==> src/rtl/fifo_package.sv <==
// Shared FIFO definitions: default word width and the pop-reader state encoding.
package fifo_package;

  localparam int FIFO_DATA_WIDTH = 32;

  typedef logic [1:0] fifo_reader_state_t;

  localparam fifo_reader_state_t IDLE   = 2'd0;
  localparam fifo_reader_state_t ACTIVE = 2'd1;
  localparam fifo_reader_state_t FLUSH  = 2'd2;

endpackage

==> src/rtl/fifo_reader_buf.sv <==
// Two-entry in-order register buffer for the FIFO pop reader; entry0 is always the head.
module fifo_reader_buf
  import fifo_package::*;
#(
  parameter int DATA_WIDTH = FIFO_DATA_WIDTH
) (
  input  logic                  clk,
  input  logic                  rst_n,
  input  logic                  push,
  input  logic [DATA_WIDTH-1:0] push_data,
  input  logic                  pop,
  output logic [1:0]            occ,
  output logic [DATA_WIDTH-1:0] head
);

  logic [DATA_WIDTH-1:0] entry0_r;
  logic [DATA_WIDTH-1:0] entry1_r;
  logic [1:0]            occ_r;

  // Shift-style storage: a pop moves entry1 forward, a push lands behind the last valid entry.
  always_ff @(posedge clk) begin
    if (!rst_n) begin
      entry0_r <= '0;
      entry1_r <= '0;
      occ_r    <= 2'd0;
    end else begin
      case ({push, pop})
        2'b10: begin
          if (occ_r == 2'd0) begin
            entry0_r <= push_data;
          end else begin
            entry1_r <= push_data;
          end
          occ_r <= occ_r + 2'd1;
        end
        2'b01: begin
          entry0_r <= entry1_r;
          occ_r    <= occ_r - 2'd1;
        end
        2'b11: begin
          if (occ_r == 2'd1) begin
            entry0_r <= push_data;
          end else begin
            entry0_r <= entry1_r;
            entry1_r <= push_data;
          end
        end
        default: begin
          occ_r <= occ_r;
        end
      endcase
    end
  end

  assign occ  = occ_r;
  assign head = entry0_r;

endmodule

==> src/rtl/fifo_pop_reader.sv <==
// Drains the FIFO pop port and repacks words into BURST_LEN-beat bursts on a valid/ready stream.
// Optional FIFO_READER_TIMEOUT_EN: hold back a lone word and close idle partial bursts via FLUSH.
module fifo_pop_reader
  import fifo_package::*;
#(
  parameter int DATA_WIDTH = FIFO_DATA_WIDTH,
  parameter int BURST_LEN  = 8,
  parameter int TIMEOUT    = 16
) (
  input  logic                  clk,
  input  logic                  rst_n,
  input  logic                  pop_valid_i,
  output logic                  pop_grant_o,
  input  logic [DATA_WIDTH-1:0] pop_data_i,
  output logic [DATA_WIDTH-1:0] out_data_o,
  output logic                  out_valid_o,
  output logic                  out_last_o,
  input  logic                  out_ready_i,
  output logic                  busy_o
);

  localparam int                BEAT_W    = $clog2(BURST_LEN);
  localparam logic [BEAT_W-1:0] BEAT_LAST = BEAT_W'(BURST_LEN - 1);

  if (BURST_LEN < 2 || TIMEOUT < 1) begin : g_bad_cfg
    $error("fifo_pop_reader: BURST_LEN must be >= 2 and TIMEOUT >= 1");
  end

  fifo_reader_state_t state_r;
  fifo_reader_state_t state_nxt_s;
  logic               inflight_r;
  logic [BEAT_W-1:0]  beat_cnt_r;
  logic [1:0]         occ_s;
  logic [1:0]         occ_after_s;
  logic               pop_hs_s;
  logic               out_hs_s;
  logic               last_beat_s;
  logic               more_work_s;
  logic               timeout_s;

  // Never grant more than the buffer can absorb once the in-flight read lands.
  assign pop_grant_o = rst_n && (({1'b0, occ_s} + {2'b00, inflight_r}) < 3'd2);
  assign pop_hs_s    = pop_valid_i && pop_grant_o;
  assign out_hs_s    = out_valid_o && out_ready_i;
  assign last_beat_s = (beat_cnt_r == BEAT_LAST);
  assign out_last_o  = last_beat_s || (state_r == FLUSH);
  assign busy_o      = (state_r != IDLE) || (occ_s != 2'd0) || inflight_r;
  assign occ_after_s = occ_s - {1'b0, out_hs_s} + {1'b0, inflight_r};
  assign more_work_s = (occ_after_s != 2'd0) || pop_hs_s;

  fifo_reader_buf #(
    .DATA_WIDTH(DATA_WIDTH)
  ) u_buf (
    .clk      (clk),
    .rst_n    (rst_n),
    .push     (inflight_r),
    .push_data(pop_data_i),
    .pop      (out_hs_s),
    .occ      (occ_s),
    .head     (out_data_o)
  );

`ifdef FIFO_READER_TIMEOUT_EN
  localparam int                IDLE_W   = $clog2(TIMEOUT + 1);
  localparam logic [IDLE_W-1:0] IDLE_MAX = IDLE_W'(TIMEOUT);

  logic [IDLE_W-1:0] idle_cnt_r;

  // A lone head word waits for a companion, the burst end, or the flush.
  assign out_valid_o = (occ_s != 2'd0) &&
                       ((occ_s == 2'd2) || inflight_r || last_beat_s || (state_r == FLUSH));
  assign timeout_s   = (state_r == ACTIVE) && (idle_cnt_r == IDLE_MAX);

  // Idle counter: counts cycles a partial burst sits on a single buffered word.
  always_ff @(posedge clk) begin
    if (!rst_n) begin
      idle_cnt_r <= '0;
    end else if (state_r != ACTIVE || pop_hs_s) begin
      idle_cnt_r <= '0;
    end else if (occ_s == 2'd1 && !inflight_r && idle_cnt_r != IDLE_MAX) begin
      idle_cnt_r <= idle_cnt_r + IDLE_W'(1);
    end else begin
      idle_cnt_r <= idle_cnt_r;
    end
  end
`else
  assign out_valid_o = (occ_s != 2'd0);
  assign timeout_s   = 1'b0;
`endif

  // Burst FSM next state; a closing beat with more words pending keeps the burst open.
  always_comb begin
    state_nxt_s = state_r;
    case (state_r)
      IDLE: begin
        if (pop_hs_s) state_nxt_s = ACTIVE;
        else          state_nxt_s = IDLE;
      end
      ACTIVE: begin
        if (out_hs_s && out_last_o) state_nxt_s = more_work_s ? ACTIVE : IDLE;
        else if (timeout_s)         state_nxt_s = FLUSH;
        else                        state_nxt_s = ACTIVE;
      end
      FLUSH: begin
        if (out_hs_s) state_nxt_s = more_work_s ? ACTIVE : IDLE;
        else          state_nxt_s = FLUSH;
      end
      default: begin
        state_nxt_s = IDLE;
      end
    endcase
  end

  // State, read-in-flight flag and beat counter.
  always_ff @(posedge clk) begin
    if (!rst_n) begin
      state_r    <= IDLE;
      inflight_r <= 1'b0;
      beat_cnt_r <= '0;
    end else begin
      state_r    <= state_nxt_s;
      inflight_r <= pop_hs_s;
      if (out_hs_s) begin
        beat_cnt_r <= out_last_o ? '0 : beat_cnt_r + BEAT_W'(1);
      end else begin
        beat_cnt_r <= beat_cnt_r;
      end
    end
  end

endmodule
==> config.mk <==
export PLATFORM = ihp-sg13g2
export DESIGN_NAME = fifo_pop_reader
export DESIGN_NICKNAME = d
export VERILOG_FILES = /design/src/rtl/fifo_package.sv /design/src/rtl/fifo_reader_buf.sv /design/src/rtl/fifo_pop_reader.sv
export SDC_FILE = /design/constraint.sdc
export NUM_CORES = 1
export LEC_CHECK = 0
export BUFFER_PORTS_ARGS = -buffer_cell sg13g2_buf_2
export CORE_ASPECT_RATIO = 0.9
export CORE_UTILIZATION = 40
export CTS_CLUSTER_SIZE = 6
export DETAILED_ROUTE_END_ITERATION = 6
export GPL_TIMING_DRIVEN = 0
export PLACE_DENSITY = 0.76
export SLEW_MARGIN = 20
export SYNTH_ARGS = -nofsm -noshare
export SYNTH_HDL_FRONTEND = slang
export SYNTH_HIERARCHICAL = 1
export SYNTH_SLANG_ARGS = --single-unit
==> constraint.sdc <==
create_clock -name clk -period 1.5 [get_ports clk]
set_clock_uncertainty 0.1 [all_clocks]
set_input_delay 0.075 -clock clk [delete_from_list [all_inputs] [get_ports clk]]
set_output_delay 0.075 -clock clk [all_outputs]
set_load 0.01 [all_outputs]
==> ihp-sg13g2_excerpts/config.mk <==
# Excerpt of ihp-sg13g2/config.mk
# A value set with ?= is a default, which the design's own settings replace.
export DONT_USE_CELLS += \
sg13g2_lgcp_1 \
sg13g2_sighold \
sg13g2_slgcp_1 \
sg13g2_dfrbp_2
export MIN_ROUTING_LAYER    ?= Metal2
export MAX_ROUTING_LAYER    ?= Metal5
==> ihp-sg13g2_excerpts/tech.lef <==
# Excerpt of ihp-sg13g2/lef/sg13g2_tech.lef
LAYER Metal2
  TYPE ROUTING ;
  DIRECTION VERTICAL ;
  PITCH 0.48 ;
  WIDTH 0.20 ;
END Metal2
LAYER Metal3
  TYPE ROUTING ;
  DIRECTION HORIZONTAL ;
  PITCH 0.42 ;
  WIDTH 0.20 ;
END Metal3
LAYER Metal4
  TYPE ROUTING ;
  DIRECTION VERTICAL ;
  PITCH 0.48 ;
  WIDTH 0.20 ;
END Metal4
LAYER Metal5
  TYPE ROUTING ;
  DIRECTION HORIZONTAL ;
  PITCH 0.42 ;
  WIDTH 0.20 ;
END Metal5
# Excerpt of ihp-sg13g2/lef/sg13g2_stdcell.lef
SITE CoreSite
  CLASS CORE ;
  SIZE 0.48 BY 3.78 ;
END CoreSite
==> ihp-sg13g2_excerpts/setRC.tcl <==
# Excerpt of ihp-sg13g2/setRC.tcl
# kohm/um and pF/um, for estimates until the routed wires are extracted.
set_layer_rc -layer Metal2 -resistance 2.53519E-03 -capacitance 1.69121E-04
set_layer_rc -layer Metal3 -resistance 1.54329E-03 -capacitance 1.82832E-04
set_layer_rc -layer Metal4 -resistance 6.31424E-04 -capacitance 1.66454E-04
set_layer_rc -layer Metal5 -resistance 6.84051E-04 -capacitance 8.57431E-05
set_wire_rc -signal -resistance 2.07259E-03 -capacitance 1.73072E-04
set_wire_rc -clock -resistance 2.48603E-03 -capacitance 1.44812E-04
==> ihp-sg13g2_excerpts/cells.lib <==
/* Parts of the Liberty data used for synthesis and timing (excerpt, values as in the source).
   Cells: for some kinds of gate, the type with the most instances after synthesis of run 1. It also
   covers part of the worst setup path after synthesis of run 1. Delay tables are given for some
   arcs of that path. Where several tables fit an arc's edges, the slowest sets its delay; tables
   that set no delay on this path are left out. Everything else is left out. */
/* ihp-sg13g2/lib/sg13g2_stdcell_typ_1p20V_25C.lib */
library (sg13g2_stdcell_typ_1p20V_25C) {
  delay_model : table_lookup;
  capacitive_load_unit (1,pf);
  leakage_power_unit : "1pW";
  time_unit : "1ns";
  voltage_unit : "1V";
  nom_temperature : 25;
  nom_voltage : 1.2;
  operating_conditions (sg13g2_stdcell_typ_1p20V_25C) {
    process : 1;
    temperature : 25;
    voltage : 1.2;
  }
  lu_table_template (TIMING_DELAY_7x7ds1) {
    variable_1 : input_net_transition;
    variable_2 : total_output_net_capacitance;
  }
  cell (sg13g2_buf_8) {
    area : 23.5872;
    pin (X) {
      direction : "output";
      function : "A";
      timing () {
        related_pin : "A";
        timing_sense : positive_unate;
        timing_type : combinational;
        cell_rise (TIMING_DELAY_7x7ds1) {
          index_1 ("0.0186, 0.0966, 0.174, 0.3294, 0.6408, 1.263, 2.5074");
          index_2 ("0.001, 0.1872, 0.312, 0.5184, 0.864, 1.44, 2.4");
          values ( \
            "0.0558704, 0.128711, 0.172578, 0.244419, 0.365035, 0.565099, 0.898737", \
            "0.0936785, 0.167695, 0.211413, 0.283443, 0.403843, 0.604508, 0.938082", \
            "0.118276, 0.194256, 0.23788, 0.309986, 0.430223, 0.630608, 0.964049", \
            "0.153844, 0.234287, 0.277558, 0.348997, 0.468887, 0.668695, 1.00243", \
            "0.202884, 0.292883, 0.335451, 0.406911, 0.526009, 0.725633, 1.05896", \
            "0.269509, 0.377137, 0.419155, 0.489546, 0.608051, 0.806617, 1.13888", \
            "0.359444, 0.487487, 0.536873, 0.606497, 0.725066, 0.923544, 1.25452" \
          );
        }
      }
    }
    pin (A) {
      direction : "input";
      capacitance : 0.00856578;
      rise_capacitance : 0.00870885;
      fall_capacitance : 0.00842272;
    }
  }
  cell (sg13g2_dfrbpq_1) {
    area : 48.9888;
    cell_leakage_power : 510.516;
    pin (Q) {
      direction : "output";
      function : "IQ";
    }
    pin (CLK) {
      direction : "input";
      capacitance : 0.00276968;
      rise_capacitance : 0.00296935;
      fall_capacitance : 0.00253673;
    }
    pin (D) {
      direction : "input";
      capacitance : 0.00141962;
      rise_capacitance : 0.00140953;
      fall_capacitance : 0.00142972;
    }
    pin (RESET_B) {
      direction : "input";
      capacitance : 0.00508666;
      rise_capacitance : 0.00509659;
      fall_capacitance : 0.00507838;
    }
    ff (IQ,IQN) {
      clear : "RESET_B'";
      clocked_on : "CLK";
      next_state : "D";
    }
  }
  cell (sg13g2_inv_2) {
    area : 7.2576;
    pin (Y) {
      direction : "output";
      function : "!(A)";
      timing () {
        related_pin : "A";
        timing_sense : negative_unate;
        timing_type : combinational;
        cell_fall (TIMING_DELAY_7x7ds1) {
          index_1 ("0.0186, 0.0966, 0.174, 0.3294, 0.6408, 1.263, 2.5074");
          index_2 ("0.001, 0.0468, 0.078, 0.1296, 0.216, 0.36, 0.6");
          values ( \
            "0.0173028, 0.0716669, 0.106156, 0.163123, 0.258475, 0.417396, 0.68226", \
            "0.0342181, 0.117249, 0.15504, 0.213225, 0.308645, 0.46743, 0.732307", \
            "0.0429622, 0.15119, 0.195612, 0.259395, 0.357625, 0.516723, 0.781222", \
            "0.0539328, 0.201876, 0.259013, 0.336465, 0.4471, 0.613105, 0.878538", \
            "0.0687964, 0.27678, 0.354385, 0.456963, 0.594909, 0.787725, 1.07158", \
            "0.0883517, 0.380479, 0.491683, 0.632519, 0.819937, 1.06572, 1.40555", \
            "0.113438, 0.515765, 0.676644, 0.88139, 1.14059, 1.48104, 1.92428" \
          );
        }
      }
    }
    pin (A) {
      direction : "input";
      capacitance : 0.00567488;
      rise_capacitance : 0.0057764;
      fall_capacitance : 0.00557335;
    }
  }
  cell (sg13g2_nand2_1) {
    area : 7.2576;
    cell_leakage_power : 81.2456;
    pin (Y) {
      direction : "output";
      function : "!(A*B)";
    }
    pin (A) {
      direction : "input";
      capacitance : 0.00288593;
      rise_capacitance : 0.00292764;
      fall_capacitance : 0.00284422;
    }
    pin (B) {
      direction : "input";
      capacitance : 0.00297812;
      rise_capacitance : 0.00309603;
      fall_capacitance : 0.0028602;
    }
  }
  cell (sg13g2_o21ai_1) {
    area : 9.072;
    cell_leakage_power : 126.64;
    pin (Y) {
      direction : "output";
      function : "!((A1+A2)*B1)";
    }
    pin (A1) {
      direction : "input";
      capacitance : 0.00337155;
      rise_capacitance : 0.00346418;
      fall_capacitance : 0.00327892;
    }
    pin (A2) {
      direction : "input";
      capacitance : 0.0033406;
      rise_capacitance : 0.00352754;
      fall_capacitance : 0.00315366;
    }
    pin (B1) {
      direction : "input";
      capacitance : 0.00320963;
      rise_capacitance : 0.00329962;
      fall_capacitance : 0.00311964;
    }
  }
  cell (sg13g2_xor2_1) {
    area : 14.5152;
    pin (X) {
      direction : "output";
      function : "(A^B)";
      timing () {
        related_pin : "B";
        timing_sense : positive_unate;
        timing_type : combinational;
        when : "!A";
        cell_fall (TIMING_DELAY_7x7ds1) {
          index_1 ("0.0186, 0.0966, 0.174, 0.3294, 0.6408, 1.263, 2.5074");
          index_2 ("0.001, 0.0234, 0.039, 0.0648, 0.108, 0.18, 0.3");
          values ( \
            "0.0809645, 0.141876, 0.177067, 0.234528, 0.330408, 0.490294, 0.756544", \
            "0.112178, 0.174534, 0.210026, 0.267472, 0.363279, 0.522967, 0.78912", \
            "0.133433, 0.197358, 0.233275, 0.290774, 0.386687, 0.546587, 0.812502", \
            "0.163567, 0.230612, 0.266597, 0.324382, 0.420676, 0.5805, 0.846538", \
            "0.203263, 0.277128, 0.313833, 0.37142, 0.467291, 0.6271, 0.893498", \
            "0.253888, 0.337879, 0.376417, 0.43392, 0.530161, 0.689753, 0.955462", \
            "0.313236, 0.417072, 0.460775, 0.52154, 0.618794, 0.779204, 1.04564" \
          );
        }
      }
    }
    pin (A) {
      direction : "input";
      capacitance : 0.00574527;
      rise_capacitance : 0.00581365;
      fall_capacitance : 0.00567688;
    }
    pin (B) {
      direction : "input";
      capacitance : 0.00513561;
      rise_capacitance : 0.00521677;
      fall_capacitance : 0.00505445;
    }
  }
}
# Cells and area after synthesis of run 1, for the excerpt's cell types
# cell count area_um2
set synth_cell_usage {}
lappend synth_cell_usage {dfrbpq_1 72 3527.2}
lappend synth_cell_usage {o21ai_1 70 635.0}
lappend synth_cell_usage {nand2_1 69 500.8}
lappend synth_cell_usage {buf_8 8 188.7}
lappend synth_cell_usage {xor2_1 2 29.0}
lappend synth_cell_usage {inv_2 1 7.3}
lappend synth_cell_usage {{types not in the excerpt (25)} 172 1585.7}
lappend synth_cell_usage {total 394 6473.7}

# Cell delays on the worst setup path before layout of run 1
# No wires, ideal clock.
dict set report synth_launch {
  kind {register -> register}
  launch_clock_arrival_ns 0.0000
}
# cell arc edges in_slew_ns fanout output_load_pF arc_delay_ns
set synth_path_arcs {}
lappend synth_path_arcs {dfrbpq_1 {CLK to Q} {rise to fall} 0.0000 11 0.0346 0.2249}
lappend synth_path_arcs {o21ai_1 {A2 to Y} {fall to rise} 0.1119 1 0.0039 0.1133}
lappend synth_path_arcs {buf_4 {A to X} {rise to rise} 0.0878 9 0.0301 0.1319}
lappend synth_path_arcs {inv_2 {A to Y} {rise to fall} 0.0490 3 0.0142 0.0428}
lappend synth_path_arcs {buf_8 {A to X} {fall to fall} 0.0326 7 0.0219 0.0771}
lappend synth_path_arcs {xor2_1 {B to X} {fall to fall} 0.0242 2 0.0082 0.1029}
lappend synth_path_arcs {o21ai_1 {A2 to Y} {fall to rise} 0.0814 1 0.0087 0.1382}
lappend synth_path_arcs {buf_8 {A to X} {rise to rise} 0.1276 10 0.0646 0.1291}
lappend synth_path_arcs {buf_8 {A to X} {rise to rise} 0.0492 10 0.0317 0.0828}
lappend synth_path_arcs {nand3_1 {C to Y} {rise to fall} 0.0305 1 0.0031 0.0740}
lappend synth_path_arcs {o21ai_1 {B1 to Y} {fall to rise} 0.0540 1 0.0014 0.0386}
dict set report synth_path_end {
  t_arrival_ns 1.1554
  required_time_ns 1.2729
  slack_ns 0.1175
}

==> results of run 1 <==
## final timing paths
check                                         end  slack [ns]  cells past startpoint
hold reg to reg   u_buf/entry1_r[27]$_SDFFE_PN0P_        0.20                      2
setup reg to reg  u_buf/entry1_r[26]$_SDFFE_PN0P_        0.02                     11
setup / recovery  u_buf/entry1_r[26]$_SDFFE_PN0P_        0.02                     11
hold / removal              state_r[0]$_SDFF_PN0_        0.06                      5
## what timing repair did
| action | CTS | global route |
|---|---|---|
| pin swaps | 29 | 8 |
| endpoints found under the setup margin | 65 | 62 |
| setup buffers | 20 | 8 |
| resized for setup | 55 | 15 |
| hold endpoints to repair | 70 | 0 |
| hold buffers | 35 | 0 |
## metrics by stage
step           hold WS, ns  setup WS (ns)
6_report            0.0633         0.0220
5_1_grt             0.0712        -0.0524
4_1_cts             0.0211        -0.0798
3_5_place_dp         0.143         -0.862
3_3_place_gp         0.144       -0.00549
2_1_floorplan       0.0615          0.117
## metal layers
layer	up-vias	global-route usage, %	share of wire, %
Metal3	93	11.3	41
Metal4	0	0	3.2
Metal5	-	0	0
Metal1	1856	-	-
Metal2	1608	21.2	56
## worst min-delay path, stage by stage
cell and delay [ns]:
buf_2 0.06, nand2b_1 0.07, nand3_1 0.12, nand2_1 0.06, a221oi_1 0.07
## placed cells by master, fill, tap and decap left out
cell type      count
buf_2             88
tiehi             72
o21ai_1           70
dfrbpq_1          70
nand2_1           69
a21oi_1           63
buf_1             47
nand3_1           36
dlygate4sd3_1     35
buf_8             23
inv_1             13
buf_4             13
buf_16             8
and2_1             7
nor2_1             5
a21oi_2            4
or2_1              3
nor2b_1            3
nand2b_1           3
nor3_1             2
nand4_1            2
xor2_1             2
dfrbpq_2           2
inv_8              1
nand2b_2           1
or4_2              1
nor2_2             1
a221oi_1           1
a21o_1             1
nor4_1             1
nand3b_1           1
mux2_1             1
and3_1             1
a22oi_1            1
xnor2_1            1
## sequential cells by signal, indices dropped and copies added, names as in the netlist
register / count
beat_cnt_r: 3
inflight_r: 1
state_r: 2
u_buf/entry1_r: 32
u_buf/head: 32
u_buf/occ: 2
## layout make-up
class,instances,area [µm²]
flip-flops and latches,72,3530
fillers,827,6200
clock buffers,17,392
repair buffers,165,1960
multi-input cells,280,2490
clock inverters,8,43.5
inverters,6,45.4
plain buffers,32,457
tie cells,72,523
## kinds of logic after synthesis
logic type | after synthesis | share of synthesized area (%)
multiplexers | 1 | 0.280
AO/OA/AOI/OAI | 140 | 19.8
other | 2 | 0.224
buffers and inverters | 40 | 7.15
AND/OR/NAND/NOR | 136 | 17.4
XOR/XNOR | 3 | 0.673
flip-flops | 72 | 54.5
## power breakdown
| part | internal (mW) | switching (mW) |
|---|---|---|
| clock network | 0.819 | 0.547 |
| logic | 1.18 | 1.22 |
| registers | 3.30 | 0.177 |
==> results.ini, run 1 <==
[global_routing]
first_global_vias = 3652
overflow = 0
groute.usage.overall_pct = 7.82
grt_max_degree = 17
grt_pass1_wl_um = 23400
antenna_found_initial = 0

[flow_run]
drv_cap = 0

[cells_and_area]
stdcell_area_um2 = 9440
postLayoutCoreUtil_pct = 60.4
nNetsFinal = 682
drive_gt1_share_pct = 21.8
antenna_cells = 0
syn_to_final_growth_pct = 45.8
instances_no_fill = 652

[yosys]
yosysWarnings = 4
yosysTopAreaCell = dfrbpq_1
netlist_instances = 394
netlist_area_um2 = 6470
ys.flop_type = dfrbpq_1
ys_seq_elements = 72
netlist_top_cells_count = dfrbpq_1 (72), o21ai_1 (70), nand2_1 (69)
yosys.area.top_type_share_pct = 54.5
synth_area_leaders = dfrbpq_1 (54%), o21ai_1 (9.8%), a21oi_1 (9.4%)
seq_area_frac_synth_pct = 54.5
synth_cell_types = 31
synth_most_common_cell = dfrbpq_1
synth_area_per_cell_um2 = 16.4

[critical_path]
cpPeakStageDelay_ns = 0.20
cp-start-kind = register
worst_ep_arrival_time_ns = 1.57
required_ns = 1.60
crit_slowest_cell = dfrbpq_2
worstSetupPathType = reg -> reg
cp_num_buf_inv = 6
crit_path_max_fanout = 7
path_delay_family = buffers and inverters
startpoint = u_buf/occ[0]$_SDFFE_PN0P_
timing.rr.start = u_buf/occ[0]$_SDFFE_PN0P_
worstSetupEndpointType = register
crit_path_cell_trace = o21ai_1 > buf_4 > inv_8 > xor2_1 > o21ai_1 > buf_8 > buf_16 > buf_16 > buf_16 > nand3_1 > o21ai_1

[timing]
drv_fanout = 1
tightest_slew_ns = 0.201
slew_headroom_pct = 92.0
fin_tns_setup_ns = 0
hold_viol_final = 0
rsz0062_at_grt = yes
period_minus_slack_ns = 1.48
slew_viol_final = 0
report.final.setup_viol = 0
timing.fmax_ghz = 0.677
period_share_pct = 98.5

[routing]
drtAntennaViolNets = 0
wl_metal4_um = 484
vias = 3557
wirelength_metal2_um = 8530
drt-total-wl_um = 15200
wl_per_cell_um = 23.3
drcViolationCount = 0
wl_metal3_um = 6180
drt_iter0_drc = 275
drt_first_pass_iters = 4
vias_per_cell = 5.46

[placed_design]
placed_area_um2 = 7880
place_hpwl_um = 11000
dp.cells = 570
io_buffers = 71
gp_congestion = 0.498

[clock_tree]
clkTransAtPathRegs_ns = 0.03
cts_tree = built
insertion_delay_ns = 0.33
cts_buffer_depth = 2
cts_max_level = 4
cts_buffers = 17
root_buffer = buf_4
numClockSinks = 72

[hold_path]
hp-class = in -> reg
min_from = out_ready_i

[floorplanning]
die_h_um = 156
tap_cells = 0
start_util_pct = 41.4
dieWidth_um = 169
rows = 31
dieArea_um2 = 26300
ios = 72
core_region_area_um2 = 15600

[run_status]
status = finished with violations
violations = max-fanout violations

[power_and_ir_drop]
p_per_area_nw_per_um2 = 768
ir_drop_v = 0.0131
cellLeakagePower_nw = 454
finalPower_mw = 7.25

Note: power is estimated with default switching activity, not from simulation.
==> run 2, diff against run 1 <==
==> constraint.sdc (replaced) <==
create_clock -name clk -period 1.3 [get_ports clk]
set_clock_uncertainty 0.1 [all_clocks]
set_input_delay 0.065 -clock clk [delete_from_list [all_inputs] [get_ports clk]]
set_output_delay 0.065 -clock clk [all_outputs]
set_load 0.01 [all_outputs]
==> run 2 against run 1 <==
The flow finishes with violations (max-fanout violations, negative setup slack). Critical path depth up 1. Setup slack got worse by 0.29 ns. Final area up 7.7%.
==> results.ini, run 2 (synthesis gave the netlist of run 1 again) <==
[run_status]
status = finished with violations  ; unchanged
violations = max-fanout violations, negative setup slack  ; was max-fanout violations

[clock_tree]
numClockSinks = 72  ; unchanged
cts_buffer_depth = 2  ; unchanged
cts_buffers = 17  ; unchanged
cts_tree = built  ; unchanged
clkTransAtPathRegs_ns = 0.04  ; was 0.03 ns
insertion_delay_ns = 0.34  ; was 0.33 ns
root_buffer = buf_4  ; unchanged
cts_max_level = 4  ; unchanged

[timing]
drv_fanout = 1  ; unchanged
period_share_pct = 120  ; was 98.5%
hold_viol_final = 0  ; unchanged
hold_slack_ns = 0.0199  ; was 0.0633 ns
slew_viol_final = 0  ; unchanged
report.final.setup_viol = 65  ; was 0
rsz0062_at_grt = yes  ; unchanged
tightest_slew_ns = 0.285  ; was 0.201 ns
timing.fmax_ghz = 0.639  ; was 0.677 GHz
period_minus_slack_ns = 1.57  ; was 1.48 ns
slew_headroom_pct = 88.6  ; was 92.0%
fin_ws_ns = -0.266  ; was 0.0220 ns

[power_and_ir_drop]
pwr-share-comb_pct = 38.3  ; was 33.2%
p_clk_share_pct = 18.0  ; was 18.8%
p_sw_mw = 2.55  ; was 1.95 mW
cell_internal_pwr_mw = 6.70  ; was 5.30 mW
p_per_area_nw_per_um2 = 910  ; was 768 nW/µm²
seqPwrFrac_pct = 43.7  ; was 48.0%
sw_frac_of_total_pct = 27.6  ; was 26.9%
ir_drop_v = 0.00841  ; was 0.0131 V
cellLeakagePower_nw = 436  ; was 454 nW

[critical_path]
r2r_cells = 12  ; was 11
worstSetupEndpointType = register  ; unchanged
required_ns = 1.42  ; was 1.60 ns
worst_ep_arrival_time_ns = 1.69  ; was 1.57 ns
cp-start-kind = register  ; unchanged
r2r_end = u_buf/head[5]$_SDFFE_PN0P_  ; was u_buf/entry1_r[26]$_SDFFE_PN0P_
worstSetupPathType = reg -> reg  ; unchanged
timing.rr.start = u_buf/occ[0]$_SDFFE_PN0P_  ; unchanged
crit_path_max_fanout = 8  ; was 7
rrSetupSlack_ns = -0.27  ; was 0.02 ns

[global_routing]
grt_pass1_wl_um = 25800  ; was 23400 µm
first_global_vias = 3954  ; was 3652
grt_max_degree = 17  ; unchanged
overflow = 0  ; unchanged
antenna_found_initial = 0  ; unchanged
groute.usage.overall_pct = 8.71  ; was 7.82%

[routing]
drcViolationCount = 0  ; unchanged
wl_per_cell_um = 24.5  ; was 23.3 µm
drtAntennaViolNets = 0  ; unchanged
wirelength_metal2_um = 9170  ; was 8530 µm
vias = 3701  ; was 3557
wl_metal4_um = 641  ; was 484 µm
drt-total-wl_um = 16400  ; was 15200 µm
wl_metal3_um = 6540  ; was 6180 µm
vias_per_cell = 5.55  ; was 5.46
drt_iter0_drc = 206  ; was 275
drt_first_pass_iters = 4  ; unchanged

[hold_path]
hp-class = in -> reg  ; unchanged
hold_end = u_buf/head[29]$_SDFFE_PN0P_  ; was state_r[0]$_SDFF_PN0_
min_from = rst_n  ; was out_ready_i
hold_depth = 5  ; unchanged

[cells_and_area]
drive_gt1_share_pct = 30.4  ; was 21.8%
antenna_cells = 0  ; unchanged
layout_commonest_cell = buf_2  ; unchanged
most-common-layout-cells = buf_2 (88), tiehi (72), o21ai_1 (70), dfrbpq_1 (70), nand2_1 (68)  ; was buf_2 (88), tiehi (72), o21ai_1 (70), dfrbpq_1 (70), nand2_1 (69)
syn_to_final_growth_pct = 57.0  ; was 45.8%
instances_no_fill = 667  ; was 652
nNetsFinal = 690  ; was 682

[floorplanning]
core_region_area_um2 = 15600  ; unchanged
start_util_pct = 41.4  ; unchanged
ios = 72  ; unchanged
dieArea_um2 = 26300  ; unchanged
rows = 31  ; unchanged
dieWidth_um = 169  ; unchanged
die_h_um = 156  ; unchanged
tap_cells = 0  ; unchanged

[placed_design]
dp.cells = 569  ; was 570
place_ws_ns = -1.03  ; was -0.862 ns
gp_congestion = 0.502  ; was 0.498
io_buffers = 71  ; unchanged
place_hpwl_um = 10800  ; was 11000 µm

[flow_run]
drv_cap = 0  ; unchanged

run 2: cell count changes in the layout (fill, tap and decap cells not counted), moves of 2 or more:
cell,change
inv_4,+2
a21oi_1,-40
buf_4,+2
buf_8,+10
buf_16,+6
a21oi_2,+40
buf_1,-2
run 2: layout make-up:
cell class,count,area (µm²)
Buffer,27,439
Clock buffer,24,443
Clock inverter,8,43.5
Fill cell,747,5470
Inverter,6,43.5
Multi-Input combinational cell,280,2710
Sequential cell,72,3530
Tie cell,72,523
Timing Repair Buffer,178,2430
run 2: worst max-delay path by stage:
| stage | from | to | slack [ns] | cells past startpoint |
|---|---|---|---|---|
| 5_1_grt | u_buf/occ[0]$_SDFFE_PN0P_ | u_buf/entry1_r[13]$_SDFFE_PN0P_ | -0.33 | 12 |
| 3_3_place_gp | u_buf/occ[0]$_SDFFE_PN0P_ | u_buf/entry1_r[11]$_SDFFE_PN0P_ | -0.14 | 10 |
| 4_1_cts | u_buf/occ[1]$_SDFFE_PN0P_ | u_buf/entry1_r[13]$_SDFFE_PN0P_ | -0.28 | 13 |
| 6_report | u_buf/occ[0]$_SDFFE_PN0P_ | u_buf/head[5]$_SDFFE_PN0P_ | -0.27 | 12 |
| 3_5_place_dp | u_buf/occ[0]$_SDFFE_PN0P_ | u_buf/entry1_r[13]$_SDFFE_PN0P_ | -1.03 | 14 |
| 2_1_floorplan | u_buf/occ[0]$_SDFFE_PN0P_ | u_buf/entry1_r[21]$_SDFFE_PN0P_ | -0.04 | 10 |
run 2: metal layers:
metal,track usage (%),vias to the layer above,part of all wire [%]
Metal4,0.298,0,3.9
Metal3,12.3,113,40
Metal2,23.6,1708,56
Metal5,0,-,0
Metal1,-,1880,-
run 2: what timing repair did:
item,CTS,global route
hold buffers,34,0
endpoints found under the setup margin,66,70
hold endpoints to repair,70,0
pin swaps,50,14
setup buffers,46,10
cloned,0,0
resized for setup,133,21
run 2: stage by stage:
stage / util, % / instance area (µm²) / total power [mW] / TNS [ns]
3_5_place_dp: 50.8 / 7950 / 6.27 / -44.01
2_1_floorplan: - / 7050 / 5.36 / -1.00
4_1_cts: 64.9 / 10100 / 9.16 / -14.14
6_report: 65.0 / 10200 / 9.25 / -13.79
3_3_place_gp: 49.2 / 7700 / 6.08 / -6.60
5_1_grt: 65.0 / 10200 / 9.70 / -18.21
run 2: worst max-delay path: stages, from the launching register on:
cell	delay (ns)
dfrbpq_2	0.20
buf_8	0.08
o21ai_1	0.13
buf_2	0.13
inv_4	0.03
buf_2	0.09
buf_16	0.08
inv_4	0.03
o21ai_1	0.14
buf_2	0.14
buf_8	0.09
o21ai_1	0.15
a21oi_2	0.06
run 2: power groups by stage:
stage | registers (mW) | logic (mW) | clock network (mW)
floorplan | 4.11 | 1.26 | 0
global placement | 4.07 | 2.01 | 0
detailed placement | 4.05 | 2.22 | 0
CTS | 4.03 | 3.44 | 1.70
global route | 4.08 | 3.82 | 1.80
finish | 4.04 | 3.55 | 1.66
==> run 3, diff against run 2 <==
--- a/config.mk
+++ b/config.mk
@@ -8,9 +8,10 @@
 export BUFFER_PORTS_ARGS = -buffer_cell sg13g2_buf_2
 export CORE_ASPECT_RATIO = 0.9
 export CORE_UTILIZATION = 40
-export CTS_CLUSTER_SIZE = 6
+export CTS_CLUSTER_SIZE = 7
 export DETAILED_ROUTE_END_ITERATION = 6
 export GPL_TIMING_DRIVEN = 0
+export HOLD_SLACK_MARGIN = 0.15
 export PLACE_DENSITY = 0.76
 export SLEW_MARGIN = 20
 export SYNTH_ARGS = -nofsm -noshare
==> run 3 against run 2 <==
The flow still finishes with violations (max-fanout violations, negative setup slack). Sequential power is essentially flat. Sequential cell count is the same. Largest cell class unchanged. Register-to-register slack gained 0.03 ns. Final cell count grew 1.6%. Clock-buffer cell count is the same. Utilization grew 1.5 points. Total power grew 0.93%. Final area grew 2.2%. Sequential share of layout area shrank 0.76 points. Critical path depth is the same. Largest power group unchanged. First-iteration DRC count grew 10%.
==> results.ini, run 3 (synthesis gave the netlist of run 1 again) <==
[cells_and_area]
drive_gt1_share_pct = 32.0  ; was 30.4%
multi_input_area_um2 = 2780  ; was 2710 µm²
most-common-layout-cells = buf_2 (89), tiehi (72), o21ai_1 (70), dfrbpq_1 (70), nand2_1 (68)  ; was buf_2 (88), tiehi (72), o21ai_1 (70), dfrbpq_1 (70), nand2_1 (68)
num-fill-cells = 732  ; was 747
stdcell_area_um2 = 10400  ; was 10200 µm²
syn_to_final_growth_pct = 60.6  ; was 57.0%
nNetsFinal = 701  ; was 690
seq_area_um2 = 3530  ; unchanged
antenna_cells = 0  ; unchanged
layout_commonest_cell = buf_2  ; unchanged

[timing]
slew_viol_final = 0  ; unchanged
tightest_slew_ns = 0.261  ; was 0.285 ns
rsz0062_at_grt = yes  ; unchanged
drv_fanout = 1  ; unchanged
period_share_pct = 118  ; was 120%
fin_ws_ns = -0.236  ; was -0.266 ns
fin_tns_setup_ns = -12.00  ; was -13.79 ns
hold_slack_ns = 0.176  ; was 0.0199 ns
slew_headroom_pct = 89.6  ; was 88.6%
period_minus_slack_ns = 1.54  ; was 1.57 ns
hold_viol_final = 0  ; unchanged
timing.fmax_ghz = 0.651  ; was 0.639 GHz
report.final.setup_viol = 64  ; was 65

[critical_path]
required_ns = 1.43  ; was 1.42 ns
worstSetupEndpointType = register  ; unchanged
worstSetupPathType = reg -> reg  ; unchanged
cp-start-kind = register  ; unchanged
worst_ep_arrival_time_ns = 1.66  ; was 1.69 ns
crit_path_max_fanout = 8  ; unchanged

[clock_tree]
clkTransAtPathRegs_ns = 0.04  ; about the same
insertion_delay_ns = 0.34  ; about the same
cts_tree = built  ; unchanged
cts_buffers = 17  ; unchanged
cts_buffer_depth = 2  ; unchanged
cts_max_level = 4  ; unchanged
numClockSinks = 72  ; unchanged
root_buffer = buf_4  ; unchanged

[global_routing]
first_global_vias = 4030  ; was 3954
groute.usage.overall_pct = 8.92  ; was 8.71%
overflow = 0  ; unchanged
grt_max_degree = 17  ; unchanged
antenna_found_initial = 0  ; unchanged
grt_pass1_wl_um = 26400  ; was 25800 µm

[routing]
wl_metal3_um = 6690  ; was 6540 µm
drt-total-wl_um = 16800  ; was 16400 µm
maxUsedRoutingLayer = Metal4  ; unchanged
wl_metal4_um = 844  ; was 641 µm
drt_iter0_drc = 227  ; was 206
vias = 3813  ; was 3701
drcViolationCount = 0  ; unchanged
wirelength_metal2_um = 9280  ; was 9170 µm
drtAntennaViolNets = 0  ; unchanged
vias_per_cell = 5.62  ; was 5.55
wl_per_cell_um = 24.8  ; was 24.5 µm
drt_first_pass_iters = 4  ; unchanged

[floorplanning]
die_h_um = 156  ; unchanged
dieArea_um2 = 26300  ; unchanged
start_util_pct = 41.4  ; unchanged
rows = 31  ; unchanged
core_region_area_um2 = 15600  ; unchanged
ios = 72  ; unchanged
tap_cells = 0  ; unchanged
dieWidth_um = 169  ; unchanged

[flow_run]
drv_cap = 0  ; unchanged

[hold_path]
hp-class = in -> reg  ; unchanged

[power_and_ir_drop]
cellLeakagePower_nw = 426  ; was 436 nW
p_per_area_nw_per_um2 = 898  ; was 910 nW/µm²
ir_drop_v = 0.00625  ; was 0.00841 V
finalPower_mw = 9.34  ; was 9.25 mW

[placed_design]
io_buffers = 71  ; unchanged
gp_congestion = 0.502  ; unchanged
placed_area_um2 = 7950  ; unchanged
place_ws_ns = -1.03  ; unchanged
place_hpwl_um = 10800  ; unchanged

[run_status]
violations = max-fanout violations, negative setup slack  ; unchanged
status = finished with violations  ; unchanged

[run 3: final cells by class]
type / instances / share of cell area [%]
tie: 72 / 5.03
buffer: 26 / 4.00
multi-input combinational: 280 / 26.8
sequential: 72 / 34.0
inverter: 6 / 0.419
clock buffer: 24 / 4.26
timing repair buffer: 190 / 25.1
clock inverter: 8 / 0.419
[run 3: per-layer routing]
layer / global-route usage, % / vias up
Metal1: - / 1899
Metal5: 0 / -
Metal2: 24.1 / 1771
Metal4: 0.438 / 0
Metal3: 12.6 / 143
[run 3: stage by stage]
| stage | utilization, % | std cells |
|---|---|---|
| floorplan | - | 464 |
| finish | 66.5 | 678 |
| global placement | 49.2 | 535 |
| global route | 66.5 | 678 |
| CTS | 66.0 | 685 |
| detailed placement | 50.8 | 569 |
[run 3: power by group]
group          internal, mW  switching (mW)
Combinational          1.91            1.71
Clock                  1.01           0.666
Sequential             3.81           0.232
Total                  6.73            2.61
[run 3: worst max-delay path, stage by stage, from the launching register on]
cell      delay, ns
dfrbpq_2       0.20
buf_8          0.08
o21ai_1        0.12
buf_2          0.12
inv_4          0.03
xor2_1         0.10
o21ai_1        0.15
buf_8          0.12
buf_16         0.08
buf_1          0.09
buf_8          0.09
buf_16         0.07
o21ai_1        0.07
[run 3: timing repair]
action / in CTS / in global routing
hold buffers: 45 / 0
setup endpoints to repair: 66 / 68
pin swaps: 50 / 13
hold endpoints to repair: 70 / 0
gates resized for setup: 133 / 37
setup buffers: 46 / 10
[run 3: path summary, 6_finish.rpt]
path                            depth (start not counted)                       startpoint                         endpoint  slack [ns]
worst max-delay path                                   12        u_buf/occ[0]$_SDFFE_PN0P_   u_buf/entry1_r[5]$_SDFFE_PN0P_       -0.24
worst min-delay path                                    4                   pop_data_i[13]      u_buf/head[13]$_SDFFE_PN0P_        0.18
worst max register to register                         12        u_buf/occ[0]$_SDFFE_PN0P_   u_buf/entry1_r[5]$_SDFFE_PN0P_       -0.24
worst min register to register                          2  u_buf/entry1_r[27]$_SDFFE_PN0P_  u_buf/entry1_r[27]$_SDFFE_PN0P_        0.21
